Note: the PDK is modified. The flow below ran on IHP SG13G2 with a modified .lib file, in which the cells' delays, pin capacitances and power were randomly rescaled. The results are therefore not those of the original IHP SG13G2. The other PDK files (.lef, .gds, wire RC) are unchanged.

File: src/rtl/range_om_pkg.sv
// Shared types and helpers for the committed-store range capture block.
package range_om_pkg;

  typedef logic [31:0] addr_t;

  typedef enum logic [1:0] {
    BYTE = 2'd0,
    HALF = 2'd1,
    WORD = 2'd2
  } st_size_e;

  typedef enum logic {
    IDLE = 1'b0,
    RUN  = 1'b1
  } state_e;

  function automatic addr_t step_of(input st_size_e s);
    case (s)
      BYTE:    step_of = 32'd1;
      HALF:    step_of = 32'd2;
      default: step_of = 32'd4;
    endcase
  endfunction

endpackage

File: src/rtl/range_capture_om.sv
// Detects runs of contiguous same-size committed stores and emits {first,last} byte ranges.
// Optional descending-run (stack push) tracking: define RANGE_CAPTURE_DESCENDING_EN.
module range_capture_om
  import range_om_pkg::*;
#(
  parameter int TIMEOUT   = 64,
  parameter int MIN_BYTES = 24,
  parameter int CNT_W     = 16
) (
  input  logic             clk_i,
  input  logic             rst_ni,
  input  logic             flush_i,
  input  logic             st_valid_i,
  input  logic [31:0]      st_addr_i,
  input  logic [1:0]       st_size_i,
  output logic             en_write_o,
  output logic [31:0]      addr_first_o,
  output logic [31:0]      addr_last_o,
  output logic             run_active_o,
  output logic [CNT_W-1:0] runs_emitted_o
);

  localparam int IW = $clog2(TIMEOUT + 1);

  state_e        state;
  addr_t         first, last;
  st_size_e      size_q;
  logic [IW-1:0] idle_cnt;

  st_size_e    in_size;
  addr_t       in_step, step, span_last, span;
  logic        legal, asc_ok, cont, timeout_hit, close, emit;
  logic [32:0] up_sum;

`ifdef RANGE_CAPTURE_DESCENDING_EN
  logic        desc, multi, dsc_ok, going_down;
  logic [32:0] dn_sum;
`endif

  always_comb begin
    in_size   = st_size_e'(st_size_i);
    in_step   = step_of(in_size);
    legal     = st_valid_i && (st_size_i != 2'd3) && ((st_addr_i & (in_step - 32'd1)) == '0);
    step      = step_of(size_q);
    // Carry out of last+step means the next address wrapped: never a continuation.
    up_sum    = {1'b0, last} + {1'b0, step};
    asc_ok    = !up_sum[32] && (up_sum[31:0] == st_addr_i) && (in_size == size_q);
`ifdef RANGE_CAPTURE_DESCENDING_EN
    dn_sum     = {1'b0, first} - {1'b0, step};
    dsc_ok     = !dn_sum[32] && (dn_sum[31:0] == st_addr_i) && (in_size == size_q);
    // Second store of a run picks the direction; afterwards only that direction extends.
    cont       = multi ? (desc ? dsc_ok : asc_ok) : (asc_ok || dsc_ok);
    going_down = multi ? desc : dsc_ok;
`else
    cont      = asc_ok;
`endif
    span_last   = last + step - 32'd1;
    span        = span_last - first + 32'd1;
    timeout_hit = (idle_cnt == IW'(TIMEOUT - 1));
    close       = (state == RUN) && (legal ? !cont : timeout_hit);
    emit        = close && (span >= 32'(MIN_BYTES));
  end

  assign run_active_o = (state == RUN);

  always_ff @(posedge clk_i) begin
    if (!rst_ni) begin
      state          <= IDLE;
      first          <= '0;
      last           <= '0;
      size_q         <= BYTE;
      idle_cnt       <= '0;
      en_write_o     <= 1'b0;
      addr_first_o   <= '0;
      addr_last_o    <= '0;
      runs_emitted_o <= '0;
`ifdef RANGE_CAPTURE_DESCENDING_EN
      desc           <= 1'b0;
      multi          <= 1'b0;
`endif
    end else begin
      en_write_o <= 1'b0;
      if (flush_i) begin
        state    <= IDLE;
        idle_cnt <= '0;
      end else begin
        if (emit) begin
          en_write_o   <= 1'b1;
          addr_first_o <= first;
          addr_last_o  <= span_last;
          if (runs_emitted_o != '1) runs_emitted_o <= runs_emitted_o + CNT_W'(1);
        end
        if (legal) begin
          idle_cnt <= '0;
          if (state == RUN && cont) begin
`ifdef RANGE_CAPTURE_DESCENDING_EN
            if (!multi) desc <= dsc_ok;
            multi <= 1'b1;
            if (going_down) first <= st_addr_i;
            else            last  <= st_addr_i;
`else
            last <= st_addr_i;
`endif
          end else begin
            state  <= RUN;
            first  <= st_addr_i;
            last   <= st_addr_i;
            size_q <= in_size;
`ifdef RANGE_CAPTURE_DESCENDING_EN
            desc   <= 1'b0;
            multi  <= 1'b0;
`endif
          end
        end else if (state == RUN) begin
          if (timeout_hit) begin
            state    <= IDLE;
            idle_cnt <= '0;
          end else begin
            idle_cnt <= idle_cnt + IW'(1);
          end
        end
      end
    end
  end

endmodule

File: config.mk
export PLATFORM = ihp-sg13g2
export DESIGN_NAME = range_capture_om
export DESIGN_NICKNAME = d
export VERILOG_FILES = /design/src/rtl/range_om_pkg.sv /design/src/rtl/range_capture_om.sv
export SDC_FILE = /design/constraint.sdc
export NUM_CORES = 1
export LEC_CHECK = 0
export BUFFER_PORTS_ARGS = -buffer_cell sg13g2_buf_2
export CORE_ASPECT_RATIO = 0.5
export CORE_MARGIN = 35
export CORE_UTILIZATION = 57
export CTS_BUF_LIST = sg13g2_buf_16
export DETAILED_ROUTE_END_ITERATION = 7
export LIB_FILES = /design/modified/sg13g2_stdcell_typ_1p20V_25C.lib
export PLACE_DENSITY = 0.8
export SLEW_MARGIN = 25
export SYNTH_ARGS = -nofsm -noshare
export SYNTH_HDL_FRONTEND = slang
export SYNTH_SLANG_ARGS = --single-unit
export TNS_END_PERCENT = 20
File: constraint.sdc
create_clock -name clk_i -period 4.3 [get_ports clk_i]
set_clock_uncertainty 0.2 [all_clocks]
set_input_delay 0.645 -clock clk_i [delete_from_list [all_inputs] [get_ports clk_i]]
set_output_delay 0.645 -clock clk_i [all_outputs]
set_load 0.02 [all_outputs]
File: ihp-sg13g2_excerpts/config.mk
# From ihp-sg13g2/config.mk (excerpt)
# The design's config.mk overrides what is set with ?=.
export DONT_USE_CELLS += \
sg13g2_lgcp_1 \
sg13g2_sighold \
sg13g2_slgcp_1 \
sg13g2_dfrbp_2
export IO_PLACER_V ?= Metal2
export IO_PLACER_H ?= Metal3
export CORE_MARGIN ?= 17.5
export PLACE_DENSITY ?= 0.65
export MIN_ROUTING_LAYER    ?= Metal2
export MAX_ROUTING_LAYER    ?= Metal5
File: ihp-sg13g2_excerpts/tech.lef
# From ihp-sg13g2/lef/sg13g2_tech.lef (excerpt)
LAYER Metal2
  TYPE ROUTING ;
  DIRECTION VERTICAL ;
  PITCH 0.48 ;
  WIDTH 0.20 ;
END Metal2
LAYER Metal3
  TYPE ROUTING ;
  DIRECTION HORIZONTAL ;
  PITCH 0.42 ;
  WIDTH 0.20 ;
END Metal3
LAYER Metal4
  TYPE ROUTING ;
  DIRECTION VERTICAL ;
  PITCH 0.48 ;
  WIDTH 0.20 ;
END Metal4
LAYER Metal5
  TYPE ROUTING ;
  DIRECTION HORIZONTAL ;
  PITCH 0.42 ;
  WIDTH 0.20 ;
END Metal5
# From ihp-sg13g2/lef/sg13g2_stdcell.lef (excerpt)
SITE CoreSite
  CLASS CORE ;
  SIZE 0.48 BY 3.78 ;
END CoreSite
File: ihp-sg13g2_excerpts/setRC.tcl
# From ihp-sg13g2/setRC.tcl (excerpt)
# Resistance in kohm and capacitance in pF, per um of wire. Final timing uses extracted values instead.
set_layer_rc -layer Metal2 -resistance 2.53519E-03 -capacitance 1.69121E-04
set_layer_rc -layer Metal3 -resistance 1.54329E-03 -capacitance 1.82832E-04
set_layer_rc -layer Metal4 -resistance 6.31424E-04 -capacitance 1.66454E-04
set_layer_rc -layer Metal5 -resistance 6.84051E-04 -capacitance 8.57431E-05
set_wire_rc -signal -resistance 2.07259E-03 -capacitance 1.73072E-04
set_wire_rc -clock -resistance 2.48603E-03 -capacitance 1.44812E-04
File: ihp-sg13g2_excerpts/modified/cells.lib
/* modified .lib (not the original values) */
/* An excerpt, not the whole library; the values are the modified ones that the flow read. Cells:
   for some kinds of gate, the type with the most total area after synthesis (run 1). It also covers
   part of the worst setup path after layout (run 1). Delay tables are given for some arcs of that
   path, cut to the rows and columns near its slews and loads. Where several tables fit an arc's
   edges, the slowest sets its delay; tables that set no delay on this path are left out. Further
   tables are examples, with their first few index points only. Other cells, attributes and tables
   are omitted. */
/* /design/modified/sg13g2_stdcell_typ_1p20V_25C.lib (modified) */
library (sg13g2_stdcell_typ_1p20V_25C) {
  delay_model : table_lookup;
  capacitive_load_unit (1,pf);
  leakage_power_unit : "1pW";
  time_unit : "1ns";
  voltage_unit : "1V";
  nom_voltage : 1.2;
  power_lut_template (POWER_7x7ds1) {
    variable_1 : input_transition_time;
    variable_2 : total_output_net_capacitance;
  }
  lu_table_template (TIMING_DELAY_7x7ds1) {
    variable_1 : input_net_transition;
    variable_2 : total_output_net_capacitance;
  }
  power_lut_template (passive_POWER_7x1ds1) {
    variable_1 : input_transition_time;
  }
  cell (sg13g2_a21oi_1) {
    area : 9.072;
    cell_leakage_power : 122.49;
    pin (Y) {
      direction : "output";
      function : "!((A1*A2)+B1)";
      timing () {
        related_pin : "A2";
        timing_sense : negative_unate;
        timing_type : combinational;
        cell_rise (TIMING_DELAY_7x7ds1) {
          index_1 ("0.0186, 0.0966");
          index_2 ("0.001, 0.0234");
          values ( \
            "0.0582422, 0.197638", \
            "0.088112, 0.232815" \
          );
        }
      }
      internal_power () {
        related_pin : "B1";
        rise_power (POWER_7x7ds1) {
          index_1 ("0.0186, 0.0966");
          index_2 ("0.001, 0.0234, 0.039");
          values ( \
            "0.00374813, 0.00449596, 0.00442697", \
            "0.00364878, 0.00408002, 0.00416029" \
          );
        }
      }
    }
    pin (A1) {
      direction : "input";
      capacitance : 0.00325503;
    }
    pin (A2) {
      direction : "input";
      capacitance : 0.00329345;
    }
    pin (B1) {
      direction : "input";
      capacitance : 0.00310855;
    }
  }
  cell (sg13g2_and2_1) {
    area : 9.072;
    cell_leakage_power : 185.774;
    pin (X) {
      direction : "output";
      function : "(A*B)";
    }
    pin (A) {
      direction : "input";
      capacitance : 0.00289852;
    }
    pin (B) {
      direction : "input";
      capacitance : 0.00289118;
    }
  }
  cell (sg13g2_and4_1) {
    area : 14.5152;
    pin (X) {
      direction : "output";
      function : "(A*B*C*D)";
      timing () {
        related_pin : "B";
        timing_sense : positive_unate;
        timing_type : combinational;
        cell_rise (TIMING_DELAY_7x7ds1) {
          index_1 ("0.0966, 0.174");
          index_2 ("0.001, 0.0234, 0.039");
          values ( \
            "0.161757, 0.247761, 0.294562", \
            "0.185977, 0.273486, 0.320477" \
          );
        }
      }
    }
    pin (A) {
      direction : "input";
      capacitance : 0.00270154;
    }
    pin (B) {
      direction : "input";
      capacitance : 0.0028452;
    }
    pin (C) {
      direction : "input";
      capacitance : 0.00283996;
    }
    pin (D) {
      direction : "input";
      capacitance : 0.00284903;
    }
  }
  cell (sg13g2_buf_1) {
    area : 7.2576;
    cell_leakage_power : 79.4282;
    pin (X) {
      direction : "output";
      function : "A";
    }
    pin (A) {
      direction : "input";
      capacitance : 0.00187861;
    }
  }
  cell (sg13g2_buf_2) {
    area : 9.072;
    pin (X) {
      direction : "output";
      function : "A";
      timing () {
        related_pin : "A";
        timing_sense : positive_unate;
        timing_type : combinational;
        cell_fall (TIMING_DELAY_7x7ds1) {
          index_1 ("0.0966, 0.174, 0.3294");
          index_2 ("0.001, 0.0468");
          values ( \
            "0.134314, 0.221006", \
            "0.167231, 0.256552", \
            "0.213671, 0.309557" \
          );
        }
      }
    }
    pin (A) {
      direction : "input";
      capacitance : 0.00217399;
    }
  }
  cell (sg13g2_dfrbpq_1) {
    area : 48.9888;
    cell_leakage_power : 678.986;
    pin (Q) {
      direction : "output";
      function : "IQ";
    }
    pin (CLK) {
      direction : "input";
      capacitance : 0.00238192;
      internal_power () {
        rise_power (passive_POWER_7x1ds1) {
          index_1 ("0.0186, 0.0966, 0.174");
          values ( \
            "0.0178958, 0.01727, 0.0173128" \
          );
        }
      }
    }
    pin (D) {
      direction : "input";
      capacitance : 0.00122087;
    }
    pin (RESET_B) {
      direction : "input";
      capacitance : 0.00437453;
    }
    ff (IQ,IQN) {
      clear : "RESET_B'";
      clocked_on : "CLK";
      next_state : "D";
    }
  }
  cell (sg13g2_dfrbpq_2) {
    area : 50.8032;
    pin (Q) {
      direction : "output";
      function : "IQ";
      timing () {
        related_pin : "CLK";
        timing_sense : non_unate;
        timing_type : rising_edge;
        cell_fall (TIMING_DELAY_7x7ds1) {
          index_1 ("0.0186, 0.0966");
          index_2 ("0.001, 0.0468");
          values ( \
            "0.138441, 0.19021", \
            "0.16963, 0.221339" \
          );
        }
      }
    }
    pin (CLK) {
      direction : "input";
      capacitance : 0.00238999;
    }
    pin (D) {
      direction : "input";
      capacitance : 0.00122402;
    }
    pin (RESET_B) {
      direction : "input";
      capacitance : 0.00441242;
    }
    ff (IQ,IQN) {
      clear : "RESET_B'";
      clocked_on : "CLK";
      next_state : "D";
    }
  }
  cell (sg13g2_inv_1) {
    area : 5.4432;
    cell_leakage_power : 61.1131;
    pin (Y) {
      direction : "output";
      function : "!(A)";
      timing () {
        related_pin : "A";
        timing_sense : negative_unate;
        timing_type : combinational;
        cell_rise (TIMING_DELAY_7x7ds1) {
          index_1 ("0.0186, 0.0966");
          index_2 ("0.001, 0.0234");
          values ( \
            "0.0154235, 0.0636727", \
            "0.0298751, 0.0955342" \
          );
        }
      }
    }
    pin (A) {
      direction : "input";
      capacitance : 0.0028101;
    }
  }
  cell (sg13g2_mux2_1) {
    area : 18.144;
    cell_leakage_power : 241.412;
    pin (X) {
      direction : "output";
      function : "(!S*A0)+(S*A1)";
      timing () {
        related_pin : "A0";
        timing_sense : positive_unate;
        timing_type : combinational;
        cell_rise (TIMING_DELAY_7x7ds1) {
          index_1 ("0.0186, 0.0966, 0.174");
          index_2 ("0.001, 0.0234, 0.039");
          values ( \
            "0.06221, 0.117818, 0.152772", \
            "0.0901744, 0.146045, 0.181074", \
            "0.109204, 0.165778, 0.20092" \
          );
        }
      }
    }
    pin (A0) {
      direction : "input";
      capacitance : 0.00214102;
    }
    pin (A1) {
      direction : "input";
      capacitance : 0.00222115;
    }
    pin (S) {
      direction : "input";
      capacitance : 0.00388874;
    }
  }
  cell (sg13g2_nand2_1) {
    area : 7.2576;
    cell_leakage_power : 99.1196;
    pin (Y) {
      direction : "output";
      function : "!(A*B)";
      internal_power () {
        related_pin : "B";
        rise_power (POWER_7x7ds1) {
          index_1 ("0.0186, 0.0966");
          index_2 ("0.001, 0.0234");
          values ( \
            "0.00268541, 0.00288852", \
            "0.0024754, 0.00270112" \
          );
        }
      }
    }
    pin (A) {
      direction : "input";
      capacitance : 0.0024819;
    }
    pin (B) {
      direction : "input";
      capacitance : 0.00256118;
    }
  }
  cell (sg13g2_nand4_1) {
    area : 10.8864;
    pin (Y) {
      direction : "output";
      function : "!(A*B*C*D)";
      timing () {
        related_pin : "B";
        timing_sense : negative_unate;
        timing_type : combinational;
        cell_fall (TIMING_DELAY_7x7ds1) {
          index_1 ("0.0966, 0.174");
          index_2 ("0.001, 0.0234");
          values ( \
            "0.124294, 0.359968", \
            "0.147886, 0.398842" \
          );
        }
      }
    }
    pin (A) {
      direction : "input";
      capacitance : 0.00246909;
    }
    pin (B) {
      direction : "input";
      capacitance : 0.00258889;
    }
    pin (C) {
      direction : "input";
      capacitance : 0.002605;
    }
    pin (D) {
      direction : "input";
      capacitance : 0.00257943;
    }
  }
  cell (sg13g2_nor2_1) {
    area : 7.2576;
    cell_leakage_power : 63.0219;
    pin (Y) {
      direction : "output";
      function : "!(A+B)";
    }
    pin (A) {
      direction : "input";
      capacitance : 0.00282783;
    }
    pin (B) {
      direction : "input";
      capacitance : 0.00271473;
    }
  }
  cell (sg13g2_nor3_1) {
    area : 9.072;
    pin (Y) {
      direction : "output";
      function : "!(A+B+C)";
      timing () {
        related_pin : "C";
        timing_sense : negative_unate;
        timing_type : combinational;
        cell_fall (TIMING_DELAY_7x7ds1) {
          index_1 ("0.0186, 0.0966");
          index_2 ("0.001, 0.0234");
          values ( \
            "0.0260119, 0.0799046", \
            "0.0516915, 0.130193" \
          );
        }
      }
    }
    pin (A) {
      direction : "input";
      capacitance : 0.00280021;
    }
    pin (B) {
      direction : "input";
      capacitance : 0.0028107;
    }
    pin (C) {
      direction : "input";
      capacitance : 0.00269585;
    }
  }
  cell (sg13g2_o21ai_1) {
    area : 9.072;
    cell_leakage_power : 126.64;
    pin (Y) {
      direction : "output";
      function : "!((A1+A2)*B1)";
      timing () {
        related_pin : "B1";
        timing_sense : negative_unate;
        timing_type : combinational;
        when : "(!A1 * A2)";
        cell_rise (TIMING_DELAY_7x7ds1) {
          index_1 ("0.0186, 0.0966");
          index_2 ("0.001, 0.0234, 0.039");
          values ( \
            "0.0332884, 0.131906, 0.198312", \
            "0.0634898, 0.187015, 0.254865" \
          );
        }
      }
    }
    pin (A1) {
      direction : "input";
      capacitance : 0.00300068;
    }
    pin (A2) {
      direction : "input";
      capacitance : 0.00297313;
    }
    pin (B1) {
      direction : "input";
      capacitance : 0.00285657;
    }
  }
  cell (sg13g2_or3_1) {
    area : 12.7008;
    cell_leakage_power : 123.142;
    pin (X) {
      direction : "output";
      function : "(A+B+C)";
      timing () {
        related_pin : "A";
        timing_sense : positive_unate;
        timing_type : combinational;
        cell_rise (TIMING_DELAY_7x7ds1) {
          index_1 ("0.0186, 0.0966, 0.174");
          index_2 ("0.001, 0.0234, 0.039");
          values ( \
            "0.0929612, 0.190364, 0.253306", \
            "0.151836, 0.249807, 0.312692", \
            "0.191864, 0.291407, 0.354237" \
          );
        }
      }
    }
    pin (A) {
      direction : "input";
      capacitance : 0.00225698;
    }
    pin (B) {
      direction : "input";
      capacitance : 0.00219904;
    }
    pin (C) {
      direction : "input";
      capacitance : 0.00209068;
    }
  }
  cell (sg13g2_tiehi) {
    area : 7.2576;
    cell_leakage_power : 83.0345;
    pin (L_HI) {
      direction : "output";
      function : "1";
    }
  }
  cell (sg13g2_xnor2_1) {
    area : 14.5152;
    cell_leakage_power : 148.023;
    pin (Y) {
      direction : "output";
      function : "!(A^B)";
      timing () {
        related_pin : "A";
        timing_sense : non_unate;
        timing_type : combinational;
        cell_rise (TIMING_DELAY_7x7ds1) {
          index_1 ("0.0186, 0.0966");
          index_2 ("0.001, 0.0234");
          values ( \
            "0.0522203, 0.178958", \
            "0.0786603, 0.20984" \
          );
        }
      }
    }
    pin (A) {
      direction : "input";
      capacitance : 0.00618397;
    }
    pin (B) {
      direction : "input";
      capacitance : 0.00559714;
    }
  }
}
# results with the modified .lib
Use of the excerpt's cells after synthesis (run 1)
instances and area
  cell                           number  total area (sq um)
  dfrbpq_1                       155     7,593.3
  nand2_1                        283     2,053.9
  a21oi_1                        184     1,669.2
  xnor2_1                        103     1,495.1
  o21ai_1                        129     1,170.3
  buf_1                          141     1,023.3
  nor2_1                         121     878.2
  buf_2                          77      698.5
  mux2_1                         37      671.3
  nor3_1                         56      508.0
  and2_1                         47      426.4
  nand4_1                        28      304.8
  inv_1                          53      288.5
  and4_1                         17      246.8
  or3_1                          18      228.6
  tiehi                          1       7.3
  types not in the excerpt (22)  580     7,381.4
  all cells                      2,030   26,644.9

Worst setup path after layout (run 1), arc by arc
With extracted wires. A load is pins plus wire; the timer also models wire resistance, so a delay can differ from the table's value at that load.

start of the path
  path type = reg-to-reg
  launch clock arrival = 0.4072 ns

arc by arc
  cell            timing arc  edges       wire delay to the input (ns)  input slew (ns)  output load (pF)  arc delay (ns)  output arrival (ns)
  dfrbpq_2        CLK->Q      rise->fall  0.0000                        0.0289           0.0169            0.1604          0.5677
  o21ai_1         A1->Y       fall->rise  0.0002                        0.0321           0.0194            0.2549          0.8228
  buf_1           A->X        rise->rise  0.0001                        0.2768           0.0157            0.2320          1.0548
  nand3_1         C->Y        rise->fall  0.0001                        0.1054           0.0152            0.2233          1.2782
  nand3_1         C->Y        fall->rise  0.0001                        0.1997           0.0214            0.2243          1.5027
  buf_1           A->X        rise->rise  0.0004                        0.1756           0.0079            0.1723          1.6753
  buf_2           A->X        rise->rise  0.0001                        0.0632           0.0148            0.1364          1.8118
  nor3_1          C->Y        rise->fall  0.0002                        0.0578           0.0088            0.0621          1.8740
  buf_1           A->X        fall->fall  0.0001                        0.0803           0.0055            0.1242          1.9984
  nand2b_1        A_N->Y      fall->fall  0.0001                        0.0392           0.0059            0.1178          2.1162
  o21ai_1         B1->Y       fall->rise  0.0000                        0.0668           0.0042            0.0682          2.1846
  a221oi_1        B1->Y       rise->fall  0.0000                        0.1121           0.0048            0.1055          2.2900
  [2 not listed]  -           -           -                             -                -                 -               -
  nor3_1          A->Y        fall->rise  0.0003                        0.2172           0.0053            0.1787          2.9229
  nand4_1         B->Y        rise->fall  0.0000                        0.1251           0.0054            0.1806          3.1035
  nor4_1          C->Y        fall->rise  0.0000                        0.1410           0.0034            0.1752          3.2788
  nand4_1         B->Y        rise->fall  0.0000                        0.1518           0.0089            0.2280          3.5068
  buf_2           A->X        fall->fall  0.0001                        0.1804           0.0139            0.1943          3.7012
  nor4_2          A->Y        fall->rise  0.0004                        0.0534           0.0068            0.1714          3.8729
  and4_1          B->X        rise->rise  0.0001                        0.1319           0.0166            0.2330          4.1059
  a21o_2          A2->X       rise->rise  0.0002                        0.0935           0.0733            0.2510          4.3571
  buf_8           A->X        rise->rise  0.0007                        0.1670           0.0398            0.1816          4.5394
  buf_2           A->X        rise->rise  0.0007                        0.0530           0.0227            0.1463          4.6864
  nand2_1         B->Y        rise->fall  0.0002                        0.0781           0.0062            0.0994          4.7859
  a21oi_1         A2->Y       fall->rise  0.0001                        0.0654           0.0019            0.0821          4.8680

at the end point
  arrival = 4.8680 ns
  required time = 4.4087 ns
  slack = -0.4593 ns

# results with the modified .lib
==> results of run 1 <==
## placed cells by master (no fill, tap or decap), types with 20 or more instances in the layout
| cell type | synthesis | final |
|---|---|---|
| o21ai_1 | 129 | 129 |
| dfrbpq_1 | 155 | 152 |
| nand3_1 | 74 | 74 |
| xor2_1 | 37 | 37 |
| tiehi | 1 | 155 |
| and2_1 | 47 | 47 |
| xnor2_1 | 103 | 103 |
| nand3b_1 | 20 | 20 |
| buf_2 | 77 | 189 |
| a21oi_1 | 184 | 171 |
| buf_16 | 7 | 55 |
| buf_8 | 29 | 28 |
| nand2_1 | 283 | 256 |
| nand2_2 | 41 | 68 |
| nor2_1 | 121 | 119 |
| mux2_1 | 37 | 37 |
| nand4_1 | 28 | 28 |
| a221oi_1 | 32 | 32 |
| or2_1 | 22 | 22 |
| nand2b_1 | 65 | 65 |
| inv_1 | 53 | 58 |
| nor3_1 | 56 | 54 |
| a21oi_2 | 47 | 60 |
| buf_1 | 141 | 500 |
| a22oi_1 | 37 | 37 |
| nor4_1 | 29 | 27 |
| and3_1 | 30 | 30 |
| a21o_1 | 42 | 41 |
## layout make-up
type,count,area [um^2]
clock buffers,49,2220
inverters,53,288
multi-input cells,1535,15800
clock inverters,5,27.2
flip-flops and latches,155,7600
repair buffers,724,6290
tie cells,155,1120
fillers,2034,11700
## worst register-to-register path, delay by kind of cell, from the launching register on
kind / cells / stage delay, ps
AO/OA/AOI/OAI: 6 / 930
buffers and inverters: 7 / 1180
flip-flops: 1 / 160
AND/OR/NAND/NOR: 12 / 2180
## registers in the layout (all words and copies together) (netlist names)
| name | cells |
|---|---|
| run_active_o | 1 |
| idle_cnt | 7 |
| runs_emitted_o | 16 |
| addr_first_o | 32 |
| addr_last_o | 32 |
| size_q | 2 |
| en_write_o | 1 |
| last | 32 |
| first | 32 |
## logic make-up (layout without fill, tap and decap cells)
group / count (synthesis) / count (layout) / share of synthesized area, %
multiplexers: 37 / 37 / 2.52
other: 1 / 155 / 0.0272
buffers and inverters: 339 / 831 / 13.0
AO/OA/AOI/OAI: 472 / 472 / 18.5
flip-flops: 155 / 155 / 28.5
AND/OR/NAND/NOR: 886 / 886 / 29.8
XOR/XNOR: 140 / 140 / 7.63
## power groups by stage
stage / combinational, uW / sequential [uW] / clock, uW
after CTS: 1440 / 3230 / 2320
final: 1480 / 3230 / 2320
after global placement: 1360 / 3260 / 0
after detailed placement: 1390 / 3260 / 0
after floorplan: 1090 / 3240 / 0
after global routing: 1590 / 3230 / 2390
## how the worst max path moves through the flow
stage | startpoint | end | slack [ps] | cells past startpoint
floorplan | last[6] | runs_emitted_o[3] | 230 | 28
global placement | last[1] | addr_first_o[3] | -250 | 24
detailed placement | last[1] | addr_last_o[10] | -500 | 23
CTS | last[1] | addr_last_o[18] | -170 | 25
global route | last[0] | addr_last_o[31] | -670 | 26
finish | last[1] | addr_first_o[25] | -460 | 25
## synthesized netlist by cell type (42+ instances only)
library cell	number	area, um^2
dfrbpq_1	155	7590
and2_1	47	426
a21oi_1	184	1670
xnor2_1	103	1500
nand2_1	283	2050
nand3_1	74	671
buf_2	77	699
a21o_1	42	533
nand2b_1	65	590
nor2_1	121	878
o21ai_1	129	1170
a21oi_2	47	682
buf_1	141	1020
nor3_1	56	508
inv_1	53	288
## routing by layer
| layer | track usage [%] | up-vias |
|---|---|---|
| Metal1 | - | 8094 |
| Metal2 | 26.1 | 7436 |
| Metal3 | 15.1 | 960 |
| Metal4 | 0.692 | 20 |
| Metal5 | 0.0681 | - |
## stage by stage
step                      total power [uW]  area [um^2]  setup slack, ps  hold WS [ps]
after floorplan                       4330        27800              229          24.5
after global placement                4620        29600             -249          36.4
after detailed placement              4650        29700             -496          54.6
after CTS                             6990        32900             -168          61.0
after global routing                  7220        33300             -675          83.7
final                                 7030        33300             -459          61.6
## repair_timing
item / 4_1_cts / 5_1_grt
pin swaps: 50 / 68
gates cloned: 0 / 0
endpoints found under the setup margin: 80 / 82
setup buffers: 61 / 12
resized for setup: 94 / 38
==> impl_metrics.toml, run 1 <==
[sta]
worstMarginPinSlew_ps = 423
tns_ps = -31930
period_minus_slack_ps = 4760
period_share_pct = 111
max_freq_mhz = 210
layout_setup_ws_ps = -459
setup_violations = 81
drv_fanout = 1
rsz0062_at_grt = "true"
relSlewSlack_pct = 83.1
hold_viol = 0
slew_violations = 0

[cells_and_area]
fin_util_pct = 74.1
layoutNonFillerInstCount = 2676
drive_above_1_share_pct = 15.7
fin_nets = 2711
area_growth_pct = 25.1
n_antenna_cell = 0

[min_path]
hold_path.class = "reg -> reg"
min_to = "idle_cnt[6]"
hold_start = "idle_cnt[6]"
hold_depth = 2

[yosys]
synth_cells = 2030
avgSynthCellArea_um2 = 13.1
synth_ff_type = "dfrbpq_1"
syn_area_mm2 = 0.0266
ys_seq_area_share_pct = 28.5
synth.distinct_cells = 38
yosysWarnings = 1
ys_ff_latch = 155

[pwr]
switching_share_pct = 18.2
switchingPower_uw = 1280
power.leakage_uw = 1.17
power.density_mw_per_mm2 = 211
seqPwrFrac_pct = 45.9
vdd_drop_max_mv = 7.58
clockPowerShare_pct = 33.0
power_frac_comb_pct = 21.1
internal-power_uw = 5760

[placed_design]
gp_congestion = 0.520
place_inst = 2549
dpl.hpwl_mm = 51.3
io_buffers = 119

[setup_path]
cpLargestDelayFamily = "simple AND/OR/NAND/NOR gates"
path_class = "reg -> reg"
r2r_cells = 25
critPathMaxStageDelay_ps = 290
rrSetupSlack_ps = -460
crit_slowest_cell = "nand3_1"
r2r-start = "last[1]"
cp-start-kind = "flip-flop"
cp.required_ps = 4410
worstReg2RegEnd = "addr_first_o[25]"
cp_max_fo = 8
cp-end-kind = "flip-flop"
cp.buffers_inverters = 7
arrival_ps = 4870

[global_routing]
grt_max_degree = 17
grt_pass1_wl_mm = 103
track_usage_pct = 10.2
grt-ovfl-total = 0
grt_pass1_vias = 15500
antenna_found_initial = 0

[clocking]
cts_tree = "done"
ctsRootBufferMaster = "buf_16"
cts.clk_slew.worst_paths_ps = 30
ctsHoldBuffers = 0
cts_sinks = 155
cts.path.max_buffers = 3
clk_latency_ps = 410
cts.htree.levels = 5
cts_buffers = 49

[floorplanning]
io_pins = 120
dieArea_mm2 = 0.0838
rows = 39
n_tap_cell = 0
design.core.area_mm2 = 0.0450
die_x_um = 376
die_h_um = 223
start_util_pct = 59.2

[detailed_routing]
wl_metal2_mm = 34.0
metal3_length_mm = 27.3
dr_wl_metal4_mm = 5.73
drt-total-wl_mm = 67.3
drt_iter0_markers = 1243
routed.top_layer = "Metal5"
drc = 0
vias = 16500
drtPass1Iterations = 5
avgViaCountPerCell = 6.17
antenna_left = 0
drt-wirelength-per-cell_um = 25.2

[outcome]
status = "finished with violations"
violations = "fanout limit, setup timing"

[flow_run]
max_cap_viol_count = 0
Power figures use the tool's default switching activity.
==> run 2, diff against run 1 <==
Settings changed: PLACE_DENSITY 0.8 to 0.87.
# results with the modified .lib
==> run 2 against run 1 <==
  * The run still ends with fanout limit, setup timing unresolved
  * Cell count fell by 2.2%
  * Setup slack got worse by 210 ps
  * Critical path depth did not move
  * Non-clock buffer count fell by 60
  * Worst hold slack got worse by 14 ps
  * Utilization rose by 0.25 points
  * Clock power rose by 2%
==> impl_metrics.toml, run 2 (synthesized netlist as in run 1, its figures left out) <==
[pwr]
vdd_drop_max_mv = 5.91
power.density_mw_per_mm2 = 218
p_total_uw = 7290
power.leakage_uw = 1.24

[global_routing]
track_usage_pct = 11.6
grt-ovfl-total = 0
grt_pass1_vias = 16500
grt_max_degree = 17
antenna_found_initial = 0
grt_pass1_wl_mm = 116

[outcome]
violations = "fanout limit, setup timing"
status = "finished with violations"

[cells_and_area]
multiInputGateArea_mm2 = 0.0159
fin_util_pct = 74.3
stdcell_area_mm2 = 0.0334
seq_area_mm2 = 0.00760
fill_cells = 1750
layout.cells.most_common_list = "buf_1 (432), nand2_1 (228), buf_2 (180)"
area_growth_pct = 25.5
n_antenna_cell = 0
final_common_cell = "buf_1"
fin_nets = 2651
drive_above_1_share_pct = 18.0

[setup_path]
crit_slowest_cell = "nand4_1"
cp_max_fo = 6
arrival_ps = 5060
path_class = "reg -> reg"
critPathMaxStageDelay_ps = 350
cp.buffers_inverters = 7
cp-end-kind = "flip-flop"
cpLargestDelayFamily = "simple AND/OR/NAND/NOR gates"
cp.required_ps = 4390
cp-start-kind = "flip-flop"

[sta]
slew_violations = 0
setup_violations = 81
period_share_pct = 115
relSlewSlack_pct = 78.8
max_freq_mhz = 201
worstMarginPinSlew_ps = 532
drv_fanout = 1
rsz0062_at_grt = "true"
period_minus_slack_ps = 4970
hold_viol = 0
layout_setup_ws_ps = -666

[detailed_routing]
vias = 18400
antenna_left = 0
drt-total-wl_mm = 85.1
avgViaCountPerCell = 7.04
drt-wirelength-per-cell_um = 32.5
drtPass1Iterations = 5
drc = 0
drt_iter0_markers = 2087

[clocking]
cts.htree.levels = 5
cts_tree = "done"
cts_sinks = 155
clk_latency_ps = 410
ctsRootBufferMaster = "buf_16"
cts.path.max_buffers = 3
cts.clk_slew.worst_paths_ps = 30
cts_buffers = 49
ctsHoldBuffers = 0

[floorplanning]
design.core.area_mm2 = 0.0450
die_x_um = 376
dieArea_mm2 = 0.0838
rows = 39
n_tap_cell = 0
io_pins = 120
start_util_pct = 59.2
die_h_um = 223

[flow_run]
max_cap_viol_count = 0

[placed_design]
io_buffers = 119
place_area_mm2 = 0.0292
dpl.hpwl_mm = 52.9
gp_congestion = 0.537
dp_worst_setup_slack_ps = -433

[min_path]
hold_path.class = "reg -> reg"
[run 2: cell types whose count changed in the layout (fill, tap and decap cells not counted), moves of 7 or more]
cell | before | now
buf_1 | 500 | 432
buf_16 | 55 | 62
buf_2 | 189 | 180
buf_8 | 28 | 36
nand2_1 | 256 | 228
nand2_2 | 68 | 96
[run 2: stage by stage]
stage               setup TNS [ps]  instances  hold slack, ps
finish                      -45910       2616            48.1
detailed placement          -27530       2492            43.7
global placement             -9810       2492            40.1
floorplan                        0       2184            24.5
global route                -59910       2616            70.2
CTS                          -2370       2595            50.1
[run 2: power by group]
| group | switching, uW | internal (uW) |
|---|---|---|
| clock | 604 | 1770 |
| sequential | 25.9 | 3210 |
| combinational | 873 | 816 |
[run 2: path summary, 6_finish.rpt]
kind	to	cells after the start	slack [ps]	from
hold reg to reg	idle_cnt[6]	2	50	idle_cnt[6]
setup reg to reg	addr_last_o[16]	25	-670	last[0]
hold / removal	idle_cnt[6]	2	50	idle_cnt[6]
setup / recovery	addr_last_o[16]	25	-670	last[0]
[run 2: final cells by class]
type,count,area share (%)
clock inverter,5,0.0814
timing repair buffer,664,18.7
multi-input combinational,1535,47.6
inverter,53,0.863
tie,155,3.36
sequential,155,22.7
clock buffer,49,6.65
[run 2: routing by layer]
layer   global-route usage, %  wire length, um
Metal5                 0.0441              963
Metal4                   1.93            14100
Metal3                   17.9            34300
Metal2                   27.9            35700
[run 2: what timing repair did]
item                                    4_1_cts  5_1_grt
gates cloned                                  0        0
endpoints found under the setup margin       81      106
setup buffers                                50       23
gates resized for setup                     172       54
pin swaps                                    93       67
[run 2: tightest hold or removal path: cells and delay by family (launching register included)]
kind             cells  cell delay (ps)
flip-flops           1              140
AND/OR/NAND/NOR      2               80
==> run 3, diff against run 2 <==
Settings changed: SETUP_SLACK_MARGIN set to 0.5.
# results with the modified .lib
==> run 3 against run 2 <==
  * The flow still finishes with violations (fanout limit, setup timing)
  * Non-clock buffer count is 27 lower
  * Maximum frequency grew 6.1%
  * Setup slack improved by 290 ps
  * Final area is 2.1% lower
  * Via count decreased by 9.0%
  * Utilization fell by 1.5 points
  * Largest cell class unchanged
==> impl_metrics.toml, run 3 (synthesized netlist as in run 1, its figures left out) <==
[global_routing]
grt_max_degree = 17
antenna_found_initial = 0
grt-busiest-layer = "Metal2"
grt-ovfl-total = 0
grt_pass1_wl_mm = 106
gr-usage-metal3_pct = 17.0
metal4_usage_pct = 0.748
grt_pass1_vias = 15500
track_usage_pct = 10.7
use_metal2_pct = 26.0

[min_path]
hold_start = "idle_cnt[6]"
min_to = "idle_cnt[6]"
hold_path.class = "reg -> reg"
hold_depth = 2

[sta]
drv_fanout = 1
worstMarginPinSlew_ps = 427
max_freq_mhz = 214
setup_violations = 81
slew_violations = 0
hold_viol = 0
relSlewSlack_pct = 83.0
period_minus_slack_ps = 4680
fin_hold_ws_ps = 42.2
period_share_pct = 109
rsz0062_at_grt = "true"
layout_setup_ws_ps = -380

[placed_design]
dpl.hpwl_mm = 53.9
gp_congestion = 0.542
io_buffers = 119

[setup_path]
critPathMaxStageDelay_ps = 330
worstReg2RegEnd = "runs_emitted_o[5]"
cp.required_ps = 4400
r2r-start = "last[4]"
rrSetupSlack_ps = -380
path_class = "reg -> reg"
r2r_cells = 25
arrival_ps = 4780
crit_slowest_cell = "nand4_1"
cpLargestDelayFamily = "compound AO/OA/AOI/OAI gates"
cp_max_fo = 8
cp-end-kind = "flip-flop"
cp-start-kind = "flip-flop"
cp.buffers_inverters = 7

[pwr]
vdd_drop_max_mv = 4.96
power.leakage_uw = 1.26
power.density_mw_per_mm2 = 216

[detailed_routing]
drt_iter0_markers = 1524
antenna_left = 0
drt-total-wl_mm = 71.7
vias = 16800
drc = 0
drt-wirelength-per-cell_um = 27.7
drtPass1Iterations = 5
avgViaCountPerCell = 6.47

[clocking]
cts.path.max_buffers = 3
cts_tree = "done"
cts.clk_slew.worst_paths_ps = 30
cts.htree.levels = 5
clk_latency_ps = 410
cts_sinks = 155
cts_buffers = 49
ctsRootBufferMaster = "buf_16"

[floorplanning]
io_pins = 120
rows = 39
start_util_pct = 59.2
die_x_um = 376
n_tap_cell = 0
design.core.area_mm2 = 0.0450
dieArea_mm2 = 0.0838
die_h_um = 223

[cells_and_area]
final_common_cell = "buf_1"
drive_above_1_share_pct = 16.6
area_growth_pct = 22.9
fin_nets = 2624
fin_util_pct = 72.8
layout.cells.most_common_list = "buf_1 (401), nand2_1 (267), buf_2 (194)"
n_antenna_cell = 0

[flow_run]
max_cap_viol_count = 0

[outcome]
status = "finished with violations"
violations = "fanout limit, setup timing"
-- run 3: per-layer routing --
layer / routed length (um) / part of all wire (%) / up-vias
Metal1: - / - / 7917
Metal2: 33400 / 47 / 7625
Metal3: 31200 / 43 / 1193
Metal4: 6960 / 9.7 / 27
Metal5: 144 / 0.20 / -
-- run 3: cell type report --
type / instances / area [um^2]
Clock buffer: 49 / 2220
Clock inverter: 5 / 27.2
Fill cell: 1913 / 12200
Inverter: 53 / 288
Multi-Input combinational cell: 1535 / 15800
Sequential cell: 155 / 7600
Tie cell: 155 / 1120
Timing Repair Buffer: 637 / 5710
-- run 3: power breakdown --
part	internal (uW)	switching [uW]
sequential	3210	23.7
combinational	760	763
clock	1770	557
-- run 3: how the worst max path moves through the flow --
stage / from / end / depth (start not counted)
2_1_floorplan: last[12] / runs_emitted_o[3] / 28
3_3_place_gp: last[1] / addr_last_o[1] / 23
3_5_place_dp: last[0] / addr_last_o[1] / 24
4_1_cts: last[0] / runs_emitted_o[5] / 25
5_1_grt: size_q[0] / runs_emitted_o[5] / 25
6_report: last[4] / runs_emitted_o[5] / 25
-- run 3: per-stage QoR --
stage | power, uW | setup slack (ps) | setup TNS, ps | area [um^2] | instances
after detailed placement | 4650 | -377 | -22190 | 29300 | 2497
after CTS | 7000 | -213 | -8900 | 32500 | 2576
after global placement | 4610 | -157 | -5990 | 29300 | 2497
after global routing | 7240 | -601 | -43150 | 32800 | 2589
after floorplan | 4330 | 255 | 0 | 27800 | 2184
final | 7080 | -380 | -22110 | 32800 | 2589
-- run 3: worst reg2reg max path: cells and delay by family (launching register included) --
kind	cells	stage delay (ps)
compound gates	9	1360
xor+xnor	1	150
buf+inv	7	1220
simple gates	7	1300
mux	1	190
flops	1	150
-- run 3: repair_timing --
action / 4_1_cts / 5_1_grt
hold buffers: 0 / 0
setup buffers: 25 / 13
pin swaps: 79 / 30
gates resized for setup: 116 / 35
setup endpoints to repair: 115 / 115
